--- config.mk ---
export PLATFORM = ihp-sg13g2
export DESIGN_NAME = onehot_token_gen
export DESIGN_NICKNAME = d
export VERILOG_FILES = /design/src/rtl/onehot_pkg.sv /design/src/rtl/onehot_chk.sv /design/src/rtl/onehot_token_gen.sv
export SDC_FILE = /design/constraint.sdc
export NUM_CORES = 1
export LEC_CHECK = 0
export BUFFER_PORTS_ARGS = -buffer_cell sg13g2_buf_1
export CORE_MARGIN = 20
export CORE_UTILIZATION = 35
export DETAILED_ROUTE_END_ITERATION = 16
export GPL_TIMING_DRIVEN = 0
export PLACE_DENSITY = 0.64
export SKIP_LAST_GASP = 1
export SLEW_MARGIN = 5
export SYNTH_ARGS = -nofsm -noshare
export SYNTH_HDL_FRONTEND = slang
export SYNTH_SLANG_ARGS = --single-unit
--- constraint.sdc ---
create_clock -name clk -period 1.8 [get_ports clk]
set_clock_uncertainty 0.05 [all_clocks]
set_input_delay 0.36 -clock clk [delete_from_list [all_inputs] [get_ports clk]]
set_output_delay 0.36 -clock clk [all_outputs]
set_load 0.02 [all_outputs]
--- src/rtl/onehot_pkg.sv ---
// Shared types and helpers for the one-hot token generator.
//   tokgen_state_e : producer FSM state (IDLE / RUN)
//   idx_width()    : width of a binary index into a DATA_WIDTH-bit token
//   rotl1/rotr1    : single-position rotate of the low w bits of a MAX_W vector
// Token widths up to MAX_W bits are supported by the rotate helpers.
package onehot_pkg;

    typedef enum logic {
        IDLE = 1'b0,
        RUN  = 1'b1
    } tokgen_state_e;

    localparam int unsigned MAX_W = 256;

    function automatic int unsigned idx_width(input int unsigned dw);
        return (dw > 2) ? $clog2(dw) : 1;
    endfunction

    function automatic logic [MAX_W-1:0] width_mask(input int unsigned w);
        return (w >= MAX_W) ? '1 : ((MAX_W'(1) << w) - MAX_W'(1));
    endfunction

    // Bit w-1 wraps to bit 0.
    function automatic logic [MAX_W-1:0] rotl1(input logic [MAX_W-1:0] v,
                                               input int unsigned       w);
        return ((v << 1) | (v >> (w - 1))) & width_mask(w);
    endfunction

    // Bit 0 wraps to bit w-1.
    function automatic logic [MAX_W-1:0] rotr1(input logic [MAX_W-1:0] v,
                                               input int unsigned       w);
        return ((v >> 1) | (v << (w - 1))) & width_mask(w);
    endfunction

endpackage

--- src/rtl/onehot_chk.sv ---
// Combinational one-hot check: onehot_o is 1 when exactly one bit of vec_i
// is set (popcount == 1).
//   vec_i    in  DATA_WIDTH  vector under test
//   onehot_o out 1           popcount(vec_i) == 1
module onehot_chk #(
    parameter int unsigned DATA_WIDTH = 32
) (
    input  logic [DATA_WIDTH-1:0] vec_i,
    output logic                  onehot_o
);

    logic seen_one;
    logic seen_two;

    // Saturating popcount: only "at least one" and "at least two" matter.
    always_comb begin
        seen_one = 1'b0;
        seen_two = 1'b0;
        for (int unsigned i = 0; i < DATA_WIDTH; i++) begin
            seen_two = seen_two | (seen_one & vec_i[i]);
            seen_one = seen_one | vec_i[i];
        end
        onehot_o = seen_one & ~seen_two;
    end

endmodule

--- src/rtl/onehot_token_gen.sv ---
// One-hot token producer. Holds a DATA_WIDTH-bit one-hot token and presents it
// on a valid/ready stream, rotating it one position per accepted transfer.
// A binary-index load is accepted while idle; a sticky error flags rejected
// loads and any loss of one-hot/index consistency in the token register.
//   clk        in   1           rising-edge clock
//   resetn     in   1           async assert, active-low; released on a clk edge
//   step_en    in   1           request token streaming
//   dir        in   1           0: rotate toward MSB, 1: rotate toward LSB
//   load_valid in   1           load request
//   load_idx   in   IDX_W       bit position to load
//   load_ready out  1           load accepted (high while idle)
//   tok_valid  out  1           token presented
//   tok_ready  in   1           consumer accepts token
//   tok_data   out  DATA_WIDTH  one-hot token
//   tok_idx    out  IDX_W       binary index of tok_data
//   tok_cnt    out  CNT_W       accepted-token count, wraps
//   wrap       out  1           pulse when the token rotates past an end
//   err        out  1           sticky error
module onehot_token_gen
    import onehot_pkg::*;
#(
    parameter  int unsigned DATA_WIDTH = 32,
    parameter  int unsigned RESET_IDX  = 0,
    parameter  int unsigned CNT_W      = 16,
    localparam int unsigned IDX_W      = idx_width(DATA_WIDTH)
) (
    input  logic                  clk,
    input  logic                  resetn,
    input  logic                  step_en,
    input  logic                  dir,
    input  logic                  load_valid,
    input  logic [IDX_W-1:0]      load_idx,
    output logic                  load_ready,
    output logic                  tok_valid,
    input  logic                  tok_ready,
    output logic [DATA_WIDTH-1:0] tok_data,
    output logic [IDX_W-1:0]      tok_idx,
    output logic [CNT_W-1:0]      tok_cnt,
    output logic                  wrap,
    output logic                  err
);

    localparam logic [DATA_WIDTH-1:0] ONE      = DATA_WIDTH'(1);
    localparam logic [DATA_WIDTH-1:0] RST_TOK  = ONE << RESET_IDX;
    localparam logic [IDX_W-1:0]      LAST_IDX = IDX_W'(DATA_WIDTH - 1);

    // Reset synchroniser: assertion reaches the core flops immediately,
    // release is aligned to clk.
    logic rst_meta_q;
    logic rst_sync_q;

    always_ff @(posedge clk or negedge resetn) begin
        if (!resetn) begin
            rst_meta_q <= 1'b0;
            rst_sync_q <= 1'b0;
        end else begin
            rst_meta_q <= 1'b1;
            rst_sync_q <= rst_meta_q;
        end
    end

    tokgen_state_e         state_q, state_d;
    logic [DATA_WIDTH-1:0] tok_q, tok_d;
    logic [IDX_W-1:0]      idx_q, idx_d;
    logic [CNT_W-1:0]      cnt_q, cnt_d;
    logic                  wrap_q, wrap_d;
    logic                  err_q, err_d;

    logic tok_onehot;
    logic idx_bad;
    logic load_in_range;

    onehot_chk #(
        .DATA_WIDTH(DATA_WIDTH)
    ) u_chk (
        .vec_i   (tok_q),
        .onehot_o(tok_onehot)
    );

    assign idx_bad       = (tok_q != (ONE << idx_q));
    assign load_in_range = (32'(load_idx) < DATA_WIDTH);

    always_comb begin
        state_d = state_q;
        tok_d   = tok_q;
        idx_d   = idx_q;
        cnt_d   = cnt_q;
        wrap_d  = 1'b0;
        err_d   = err_q | ~tok_onehot | idx_bad;

        unique case (state_q)
            IDLE: begin
                if (load_valid) begin
                    if (load_in_range) begin
                        tok_d = ONE << load_idx;
                        idx_d = load_idx;
                    end else begin
                        err_d = 1'b1;
                    end
                end
                if (step_en) begin
                    state_d = RUN;
                end
            end
            RUN: begin
                if (tok_ready) begin
                    cnt_d = cnt_q + CNT_W'(1);
                    if (!dir) begin
                        tok_d  = DATA_WIDTH'(rotl1(MAX_W'(tok_q), DATA_WIDTH));
                        idx_d  = (idx_q == LAST_IDX) ? '0 : idx_q + IDX_W'(1);
                        wrap_d = (idx_q == LAST_IDX);
                    end else begin
                        tok_d  = DATA_WIDTH'(rotr1(MAX_W'(tok_q), DATA_WIDTH));
                        idx_d  = (idx_q == '0) ? LAST_IDX : idx_q - IDX_W'(1);
                        wrap_d = (idx_q == '0);
                    end
                    state_d = step_en ? RUN : IDLE;
                end
            end
            default: state_d = IDLE;
        endcase
    end

    always_ff @(posedge clk or negedge rst_sync_q) begin
        if (!rst_sync_q) begin
            state_q <= IDLE;
            tok_q   <= RST_TOK;
            idx_q   <= IDX_W'(RESET_IDX);
            cnt_q   <= '0;
            wrap_q  <= 1'b0;
            err_q   <= 1'b0;
        end else begin
            state_q <= state_d;
            tok_q   <= tok_d;
            idx_q   <= idx_d;
            cnt_q   <= cnt_d;
            wrap_q  <= wrap_d;
            err_q   <= err_d;
        end
    end

    assign load_ready = (state_q == IDLE);
    assign tok_valid  = (state_q == RUN);
    assign tok_data   = tok_q;
    assign tok_idx    = idx_q;
    assign tok_cnt    = cnt_q;
    assign wrap       = wrap_q;
    assign err        = err_q;

endmodule
# Yosys cells after proc, flatten, opt, wreduce, memory -nomap -nowiden
# Index checks and enable logic that the tools add are counted.
[totals]
reg_bits = 58
output_inout_bits = 57
wordCells = 136
[classes]
addsub = 3
n_eq_ne = 4
n_shift = 2
muxes = 16
bitwise = 100
n_reduce_logical = 3
[ops]
columns = ["operator", "n"]
rows = [
  ["$mux W32", 3],
  ["$pmux W32 S2", 1],
  ["$shl A1 B5 Y32 const A", 2],
  ["$or A1 B1 Y1", 63],
  ["$and A1 B1 Y1", 32],
  ["$ne A32 B32 Y1", 1],
  ["$or A31 B32 Y32", 1],
  ["$or A32 B1 Y32", 1],
  ["$mux W5", 5],
  ["$add A16 B1 Y16 const B", 1],
  ["$pmux W5 S2", 1],
  ["$add A5 B1 Y5 const B", 1],
  ["$eq A5 B5 Y1 const B", 1],
  ["$logic_not A5 Y1", 1],
  ["$mux W1", 5],
  ["$sub A5 B1 Y5 const B", 1],
  ["$ne A2 B2 Y1 const B", 2],
  ["$reduce_and A2 Y1", 2],
  ["$not A1 Y1", 3],
  ["$pmux W1 S2", 1],
]

# Longest topological paths before layout
# Gate-level depths: netlist of run 1.
[logic_depth]
word_depth = 37
mapped_depth = 8
ltp_nobuf = 6

# Hierarchy
# A second synthesis of run 1 with hierarchy kept.
[hier_totals]
cells_unflattened = 569
hier_area_um2 = 7949.2
[by_module_without_submodules]
columns = ["module", "n_inst", "cells_each", "area_per_inst_um2", "seq_area_each_um2"]
rows = [
  ["onehot_token_gen", 1, 487, 7089.2, 2841.4],
  ["onehot_chk", 1, 82, 860.0, 0.0],
]

# Least setup slack after synthesis of run 1
# No wires, ideal clock.
[synth_path]
path_type = "input port to flip-flop"
startpoint = "input tok_ready"
endpoint = "register cnt_q[15], in the netlist tok_cnt[15]"
setup_ps = 125
arrival_time_ps = 1263
setup_slack_ps = 362
path_stages = 7
cell_sequence = "and4_1 buf_8 nand4_1 nor3_2 nand3_1 nor2_2 xor2_1"
[synth_between]
elab_chain_len = 1
[synth_lines]
columns = ["item", "line_no", "source"]
rows = [
  ["start, declared", "onehot_token_gen.sv:35", "input logic tok_ready,"],
  ["$reduce_and A2 Y1 (no source line)", "n/a", ""],
  ["end signal, assigned", "onehot_token_gen.sv:136", "cnt_q <= cnt_d;"],
  ["end, declared", "onehot_token_gen.sv:65", "logic [CNT_W-1:0] cnt_q, cnt_d;"],
]
# Every way passes these cells.
# A chain may end at the register's enable or synchronous reset.

# Worst setup path after layout of run 1
[layout_path]
startpoint = "register idx_q[1], in the netlist tok_idx[1]"
endpoint = "register err_q, in the netlist err"
[layout_between]
elab_chain_len = 3
[layout_lines]
columns = ["item", "line_no", "source"]
rows = [
  ["start, declared", "onehot_token_gen.sv:64", "logic [IDX_W-1:0] idx_q, idx_d;"],
  ["start signal, assigned", "onehot_token_gen.sv:128", "idx_q <= IDX_W'(RESET_IDX);"],
  ["start signal, assigned", "onehot_token_gen.sv:135", "idx_q <= idx_d;"],
  ["$shl A1 B5 Y32", "onehot_token_gen.sv:80", "assign idx_bad = (tok_q != (ONE << idx_q));"],
  ["$ne A32 B32 Y1", "onehot_token_gen.sv:80", ""],
  ["$or A1 B1 Y1", "onehot_token_gen.sv:89", "err_d = err_q | ~tok_onehot | idx_bad;"],
  ["net err_d", "onehot_token_gen.sv:67", "logic err_q, err_d;"],
  ["end signal, assigned", "onehot_token_gen.sv:138", "err_q <= err_d;"],
  ["end, declared", "onehot_token_gen.sv:67", ""],
]
# The timed path passes the listed nets, and every way through them passes these cells.

==> results of run 1 <==
cell usage in the layout (no fill, tap or decap), types with 3 or more instances in the layout:
| cell | Yosys | final |
|---|---|---|
| nand2b_1 | 13 | 13 |
| nor2_1 | 57 | 57 |
| nand3_1 | 9 | 9 |
| nand4_1 | 13 | 13 |
| nand3b_1 | 4 | 4 |
| nor2b_1 | 13 | 12 |
| a221oi_1 | 5 | 5 |
| buf_4 | 5 | 7 |
| nor3_1 | 13 | 13 |
| buf_2 | 3 | 13 |
| buf_16 | 0 | 16 |
| buf_8 | 5 | 6 |
| xor2_1 | 6 | 6 |
| nand2_1 | 27 | 26 |
| or2_1 | 4 | 4 |
| nor4_1 | 16 | 15 |
| buf_1 | 35 | 126 |
| xnor2_1 | 14 | 14 |
| and2_1 | 12 | 12 |
| or4_1 | 3 | 3 |
| or3_1 | 3 | 3 |
| a21oi_1 | 42 | 42 |
| a21o_1 | 4 | 4 |
| o21ai_1 | 39 | 39 |
| mux2_1 | 29 | 29 |
| dfrbpq_1 | 58 | 57 |
| inv_1 | 19 | 24 |
| and3_1 | 4 | 4 |
| a22oi_1 | 34 | 34 |
sequential cells by signal, summed over array words and instances, names as in the netlist:
name        count
tok_cnt        16
rst_sync_q      1
wrap            1
tok_valid       1
tok_idx         5
tok_data       32
rst_meta_q      1
err             1
where the power goes:
| group | switching, mW | internal (mW) |
|---|---|---|
| Clock | 0.510 | 1.34 |
| Combinational | 0.976 | 0.686 |
| Sequential | 0.248 | 2.07 |
| Total | 1.73 | 4.09 |
logic make-up (layout without fill, tap and decap cells):
logic type | count (synthesis) | in the layout | share of synthesized area (%)
other | 1 | 1 | 0.100
multiplexers | 29 | 29 | 7.27
AO/OA/AOI/OAI | 124 | 124 | 16.9
buffers and inverters | 67 | 193 | 7.94
flip-flops | 58 | 58 | 39.2
AND/OR/NAND/NOR | 197 | 197 | 24.5
XOR/XNOR | 20 | 20 | 4.01
synthesized netlist by cell type, types with 14 or more instances:
cell type / instances / area share [%]
buf_1: 35 / 3.5
nor2_1: 57 / 5.7
xnor2_1: 14 / 2.8
nor4_1: 16 / 2.4
dfrbpq_1: 58 / 39
a21oi_1: 42 / 5.3
mux2_1: 29 / 7.3
a22oi_1: 34 / 5.1
inv_1: 19 / 1.4
o21ai_1: 39 / 4.9
nand2_1: 27 / 2.7
stage by stage:
step	utilization [%]	worst slack [ps]	TNS [ps]
floorplan	-	362	0
global placement	38.4	-50.4	-1490
detailed placement	39.8	-98.8	-178
CTS	43.7	-12.5	-12.5
global route	44.0	1.49	0
finish	44.0	84.8	0
metal layers:
| metal | part of all wire [%] | routed length [µm] | global-route usage (%) |
|---|---|---|---|
| Metal5 | 0.095 | 19 | 0 |
| Metal4 | 8.7 | 1740 | 0.537 |
| Metal3 | 45 | 9040 | 12.8 |
| Metal2 | 46 | 9290 | 20.1 |
repair_timing:
| action | CTS | global route |
|---|---|---|
| hold endpoints to repair | 0 | 0 |
| setup buffers | 0 | 1 |
| pin swaps | 0 | 5 |
| setup endpoints to repair | 10 | 18 |
| resized for setup | 3 | 16 |
area by class of cell:
type / instances / area [µm²] / area share (%)
multi-input cells: 370 / 3840 / 43.5
flip-flops and latches: 58 / 2840 / 32.2
repair buffers: 103 / 777 / 8.80
clock buffers: 17 / 749 / 8.49
plain buffers: 48 / 475 / 5.39
inverters: 19 / 105 / 1.19
clock inverters: 6 / 32.7 / 0.370
tie cells: 1 / 7.26 / 0.0822
worst max-delay path by stage:
stage | to | depth (start not counted) | slack [ps] | startpoint
global placement | tok_data[24] | 0 | -50 | rst_sync_q
global route | err | 9 | 1 | tok_idx[2]
finish | err | 10 | 80 | tok_idx[1]
CTS | err | 10 | -10 | tok_idx[1]
floorplan | tok_cnt[15] | 7 | 360 | tok_ready
detailed placement | err | 10 | -100 | tok_idx[1]
==> results.toml, run 1 <==
[status]
outcome = "complete, but fails checks"
violations = "fanout limit"

[finish]
stdcell_area_mm2 = 0.00883
area_delta_synth_final_pct = 21.9
final_nets = 629
nFillCells = 1242
diodes = 0
layout-drive-gt1-share_pct = 8.20
stdcell_count = 622

[min_path]
min_path_cells = 0
hold_end = "rst_sync_q"
hp-class = "reg -> reg"
worstHoldStart = "rst_meta_q"

[sta]
drv_slew = 0
relSlewSlack_pct = 78.7
tightest_slew_ps = 535
timing.final.crit_share_pct = 95.3
post-route-min-period_ps = 1720
finalSetupViolations = 0
hold_slack_ps = 147
fmax_mhz = 583
grt_setup_unrepaired = "no"
hold_viol = 0
drv_fanout = 1

[synth]
synthCells = 496
yosys_warnings = 1
synth-main-ff-cell = "dfrbpq_1"
synth_nets = 507
syn_area_mm2 = 0.00724
ys_seq_elements = 58
synth_seq_area_share_pct = 39.2
avgSynthCellArea_um2 = 14.6
ys_types = 33

[global_route]
grt_pass1_vias = 4140
grt-ovfl-total = 0
grt_start_max_net_pins = 17
antenna_found_initial = 0
grt_pass1_wl_mm = 30.4
grt_use_total_pct = 8.12

[detailed_routing]
post-route-drc-count = 0
dr.pass1.iters = 4
wirelength_mm = 20.1
drt-initial-drc-count = 504
ant_nets = 0
vias_per_cell = 6.90
vias = 4293
wire_per_inst_um = 32.3

[die]
io_pins = 68
die_w_um = 184
fp.coreArea_mm2 = 0.0201
start_util_pct = 36.1
dieArea_mm2 = 0.0338
rows = 37
tap_cells = 0
die_h_um = 184

[setup_path]
path_max_fanout = 8
crit_path_top_delay_cell = "dfrbpq_1"
cp.arrival_ps = 1800
cp-start-kind = "register"
regToRegSetupSlack_ps = 80
worst-setup-path-type = "reg -> reg"
critPathCaptureType = "register"
cp.required_ps = 1890
reg2reg_depth = 10
cp.buffers_inverters = 4
r2r_end = "err"
critPathTopFamily = "simple AND/OR/NAND/NOR gates"
path_cells = "buf_4, buf_2, buf_8, buf_4, nand3_1, nand2b_1, a221oi_1, nand4_1, nor4_2, nand4_1"
cp_slowest_stage_delay_ps = 190
r2r-start = "tok_idx[1]"

[place]
place_congestion = 0.523
dp_hpwl_mm = 15.9
dp.cells = 598
placedInstanceArea_mm2 = 0.00798
io_buffers = 63

[clock_tree]
clk_latency_ps = 290
clkTransAtPathRegs_ps = 30
clkSinkCount = 58
htreeDepth = 4
holdBufCountCts = 0
cts_buffer_depth = 2
cts_made_buffers = 17
clockRootBuffer = "buf_8"
cts_tree = "done"

[pwr]
vdd_drop_max_v = 0.00657
p_per_area_mw_per_mm2 = 660
leakage_nw = 752
total_power_mw = 5.83

[flow_run]
drv_cap = 0
(Power assumes the default switching activity.)
==> inputs of run 2 (changes only) <==
--- a/config.mk
+++ b/config.mk
@@ -11,6 +11,7 @@
 export DETAILED_ROUTE_END_ITERATION = 16
 export GPL_TIMING_DRIVEN = 0
 export PLACE_DENSITY = 0.64
+export REMOVE_ABC_BUFFERS = 1
 export SKIP_LAST_GASP = 1
 export SLEW_MARGIN = 5
 export SYNTH_ARGS = -nofsm -noshare
==> run 2 against run 1 <==
- the flow still finishes with violations (fanout limit)
- highest routed layer unchanged
- largest cell class unchanged
- via count down 3.6%
- die area unchanged
- cell count is 1.8% lower
==> results.toml, run 2 (same netlist as run 1, synthesis figures left out) <==
[finish]
final_nets = 618
area_delta_synth_final_pct = 19.2
final_core_util_pct = 43.0
final_cell_mix = "buf_1 (123), dfrbpq_1 (58), nor2_1 (57)"
final_common_cell = "buf_1"
largest_register_ffs = 32
stdcell_count = 611
diodes = 0
layout-drive-gt1-share_pct = 6.71

[place]
io_buffers = 67
place_congestion = 0.509
preCtsSetupSlack_ps = -261
dp_hpwl_mm = 14.6
dp.cells = 576

[detailed_routing]
wirelength_mm = 18.8
post-route-drc-count = 0
vias_per_cell = 6.77
ant_nets = 0
drt-initial-drc-count = 350
vias = 4137
dr.pass1.iters = 4
wire_per_inst_um = 30.7

[global_route]
antenna_found_initial = 0
grt_start_max_net_pins = 17
grt_pass1_wl_mm = 28.8
grt_use_total_pct = 7.57
grt_pass1_vias = 4084
grt-ovfl-total = 0

[setup_path]
worst-setup-path-type = "reg -> reg"
cp.required_ps = 1900
cp-start-kind = "register"
critPathCaptureType = "register"
path_max_fanout = 8
cp.arrival_ps = 1860

[clock_tree]
holdBufCountCts = 0
clockRootBuffer = "buf_8"
clk_latency_ps = 300
clkSinkCount = 58
htreeDepth = 4
clkTransAtPathRegs_ps = 30
cts_tree = "done"
cts_made_buffers = 17
cts_buffer_depth = 2

[die]
die_w_um = 184
tap_cells = 0
dieArea_mm2 = 0.0338
rows = 37
io_pins = 68
die_h_um = 184
fp.coreArea_mm2 = 0.0201
start_util_pct = 36.1

[sta]
drv_slew = 0
finalSetupViolations = 0
grt_setup_unrepaired = "yes"
post-route-min-period_ps = 1760
setup_ws_ps = 39.7
timing.final.crit_share_pct = 97.8
drv_fanout = 1
tightest_slew_ps = 392
relSlewSlack_pct = 84.4
finalSetupTns_ps = 0
hold_viol = 0
fmax_mhz = 568

[min_path]
hp-class = "reg -> reg"

[status]
outcome = "complete, but fails checks"
violations = "fanout limit"

[pwr]
vdd_drop_max_v = 0.0113
p_per_area_mw_per_mm2 = 658
total_power_mw = 5.68
leakage_nw = 760

[flow_run]
drv_cap = 0
run 2: area by class of cell:
class                           instances  area, µm²
Clock buffer                           17        749
Clock inverter                          6       32.7
Fill cell                            1246      11400
Inverter                               19        103
Multi-Input combinational cell        370       3840
Sequential cell                        58       2840
Tie cell                                1       7.26
Timing Repair Buffer                  140       1050
run 2: power breakdown:
| part | total (mW) | switching [mW] | internal (mW) |
|---|---|---|---|
| Clock | 1.85 | 0.513 | 1.34 |
| Sequential | 2.30 | 0.229 | 2.07 |
| Combinational | 1.53 | 0.945 | 0.585 |
run 2: worst paths after layout:
check                      startpoint          to  slack, ps  cells after the start
max                        tok_idx[2]         err         40                      9
min reg2reg                rst_meta_q  rst_sync_q        140                      0
max reg2reg                tok_idx[2]         err         40                      9
max in group asynchronous  rst_sync_q  tok_idx[2]        650                      3
min in group asynchronous      resetn  rst_sync_q        210                      1
min                        rst_meta_q  rst_sync_q        140                      0
run 2: through the flow:
step                instance area (µm²)  hold slack (ps)
floorplan                          6770              134
global route                       8630              155
CTS                                8570              144
finish                             8630              145
detailed placement                 7700              139
global placement                   7260              137
run 2: worst max-delay path, cell delays in order (launching register included):
cell and delay (ps):
dfrbpq_1 170, buf_1 160, buf_2 150, buf_2 130, nand2b_1 150, nor4_1 170, or3_1 140, nand4_1 120
nor4_1 210, nand4_1 160
run 2: routing by layer:
layer / wire length (µm) / vias up / part of all wire (%) / global-route usage [%]
Metal2: 9130 / 1887 / 49 / 19.1
Metal5: 43 / - / 0.23 / 0
Metal1: - / 2021 / - / -
Metal3: 8250 / 223 / 44 / 11.7
Metal4: 1330 / 6 / 7.1 / 0.363
run 2: timing repair:
action / 4_1_cts / 5_1_grt
pin swaps: 2 / 3
setup endpoints to repair: 15 / 10
gates resized for setup: 7 / 12
setup buffers: 10 / 3
==> inputs of run 3 (changes only) <==
--- a/config.mk
+++ b/config.mk
@@ -5,6 +5,7 @@
 export SDC_FILE = /design/constraint.sdc
 export NUM_CORES = 1
 export LEC_CHECK = 0
+export ABC_AREA = 1
 export BUFFER_PORTS_ARGS = -buffer_cell sg13g2_buf_1
 export CORE_MARGIN = 20
 export CORE_UTILIZATION = 35
==> run 3 against run 2 <==
- the run still ends with fanout limit unresolved
- via count grew 5.8%
- count of clock-buffer cells in the layout unchanged
- die area is 2.9% lower
- total power is 7.7% lower
- flip-flop and latch count did not move
- first-iteration DRC count down 11%
- wire length up 0.60%
- area after synthesis decreased by 3.7%
- cell area is 1.3% lower
- core utilization increased by 1.5 points
- non-clock buffer count shrank 10
- maximum frequency up 4.1%
- highest routed layer unchanged
==> results.toml, run 3 <==
[finish]
final_nets = 663
final_cell_mix = "buf_1 (113), a21oi_1 (77), inv_1 (71)"
nFillCells = 1221
final_common_cell = "buf_1"
diodes = 0
area_delta_synth_final_pct = 22.2
layout-drive-gt1-share_pct = 6.71
largest_register_ffs = 32

[die]
die_w_um = 181
rows = 36
fp.coreArea_mm2 = 0.0191
die_h_um = 181
io_pins = 68
start_util_pct = 36.4
dieArea_mm2 = 0.0328
tap_cells = 0

[synth]
synth_seq_area_share_pct = 40.8
ys_seq_elements = 58
synth-main-ff-cell = "dfrbpq_1"
yosys.area.top_type = "dfrbpq_1"
yosysMostFrequentCell = "a21oi_1"
ys_types = 25
yosys_warnings = 1
synth_top_area_share_pct = 40.8
synth_common_cells = "a21oi_1 (77), inv_1 (66), dfrbpq_1 (58)"
synthCells = 536
synth_area_leaders = "dfrbpq_1 (41%), a21oi_1 (10%), nor3_1 (6.9%)"
avgSynthCellArea_um2 = 13.0
syn_area_mm2 = 0.00697

[global_route]
grt-ovfl-total = 0
grt_use_total_pct = 7.72
antenna_found_initial = 0
grt_start_max_net_pins = 17
grt_pass1_vias = 4095
grt_pass1_wl_mm = 28.5

[pwr]
vdd_drop_max_v = 0.00635
p_per_area_mw_per_mm2 = 615
total_power_mw = 5.24
leakage_nw = 701

[sta]
drv_slew = 0
timing.final.crit_share_pct = 93.9
hold_slack_ps = 141
drv_fanout = 1
grt_setup_unrepaired = "no"
hold_viol = 0
relSlewSlack_pct = 85.2
finalSetupViolations = 0
fmax_mhz = 592
tightest_slew_ps = 372
post-route-min-period_ps = 1690

[status]
violations = "fanout limit"
outcome = "complete, but fails checks"

[clock_tree]
holdBufCountCts = 0
cts_tree = "done"
clkTransAtPathRegs_ps = 30
clkSinkCount = 58
cts_buffer_depth = 2
cts_made_buffers = 17
clk_latency_ps = 300
htreeDepth = 4
clockRootBuffer = "buf_8"

[detailed_routing]
vias_per_cell = 6.67
wl_metal4_mm = 1.17
drt-initial-drc-count = 310
vias = 4375
wire_per_inst_um = 28.8
wl_metal3_mm = 8.30
wirelength_mm = 18.9
ant_nets = 0
dr.pass1.iters = 4
post-route-drc-count = 0
wl_metal2_mm = 9.37

[setup_path]
cp.required_ps = 1910
path_max_fanout = 8
cp-start-kind = "register"
worst-setup-path-type = "reg -> reg"
cp.arrival_ps = 1800
critPathCaptureType = "register"

[flow_run]
drv_cap = 0

[place]
io_buffers = 67
dp_hpwl_mm = 15.1
place_congestion = 0.514

[min_path]
hp-class = "reg -> reg"
## run 3: worst paths after layout
kind / start / to / slack, ps / depth (start not counted)
setup reg to reg: tok_idx[2] / err / 110 / 13
hold / removal: rst_meta_q / rst_sync_q / 140 / 0
max in group asynchronous: rst_sync_q / tok_data[21] / 560 / 4
min in group asynchronous: resetn / rst_sync_q / 200 / 1
setup / recovery: tok_idx[2] / err / 110 / 13
hold reg to reg: rst_meta_q / rst_sync_q / 140 / 0
## run 3: through the flow
step / TNS [ps] / cell area [µm²] / std cells / utilization [%] / worst slack [ps]
final: 0 / 8520 / 656 / 44.5 / 110
after global routing: 0 / 8520 / 656 / 44.5 / 5.07
after CTS: 0 / 8460 / 654 / 44.2 / 15.1
after detailed placement: -8990 / 7640 / 630 / 39.9 / -364
after global placement: -38410 / 7200 / 570 / 37.6 / -1140
after floorplan: -12930 / 6720 / 503 / - / -420
## run 3: layer usage
metal | vias up | share of wire (%) | track usage (%)
Metal1 | 2119 | - | -
Metal2 | 2035 | 50 | 19.8
Metal3 | 219 | 44 | 12.0
Metal4 | 2 | 6.2 | 0.0136
Metal5 | - | 0.19 | 0
## run 3: layout make-up
cell class                      instances  area [µm²]  share of cell area (%)
Timing Repair Buffer                  130         996                    11.7
Clock buffer                           17         749                    8.80
Multi-Input combinational cell        377        3520                    41.3
Clock inverter                          6        32.7                   0.383
Sequential cell                        58        2840                    33.4
Tie cell                                1        7.26                  0.0852
Inverter                               67         372                    4.37
## run 3: kinds of logic (layout without fill, tap and decap cells)
group	after synthesis	after routing	share of synthesized area [%]
buf+inv	100	220	9.00
xor+xnor	25	25	5.20
flops	58	58	40.8
simple gates	213	213	26.4
compound gates	139	139	18.6
other cells	1	1	0.104
## run 3: critical path, cell delays in order, from the launching register on
cell and delay (ps):
dfrbpq_1 160, buf_1 130, buf_2 160, inv_1 110, nor2_2 140, nand2_1 120
inv_1 90, a21oi_1 70, nor4_1 120, nand2_1 90, nor2_1 70, nand2_1 70
nor2_1 80, nand3_1 100
## run 3: where the power goes
group          internal (mW)  switching [mW]
Sequential              2.04           0.190
Combinational          0.372           0.786
Clock                   1.34           0.511
Total                   3.75            1.49
## run 3: what timing repair did
item | in CTS | in global routing
endpoints found under the setup margin | 36 | 27
setup buffers | 2 | 4
pin swaps | 1 | 1
gates resized for setup | 13 | 13
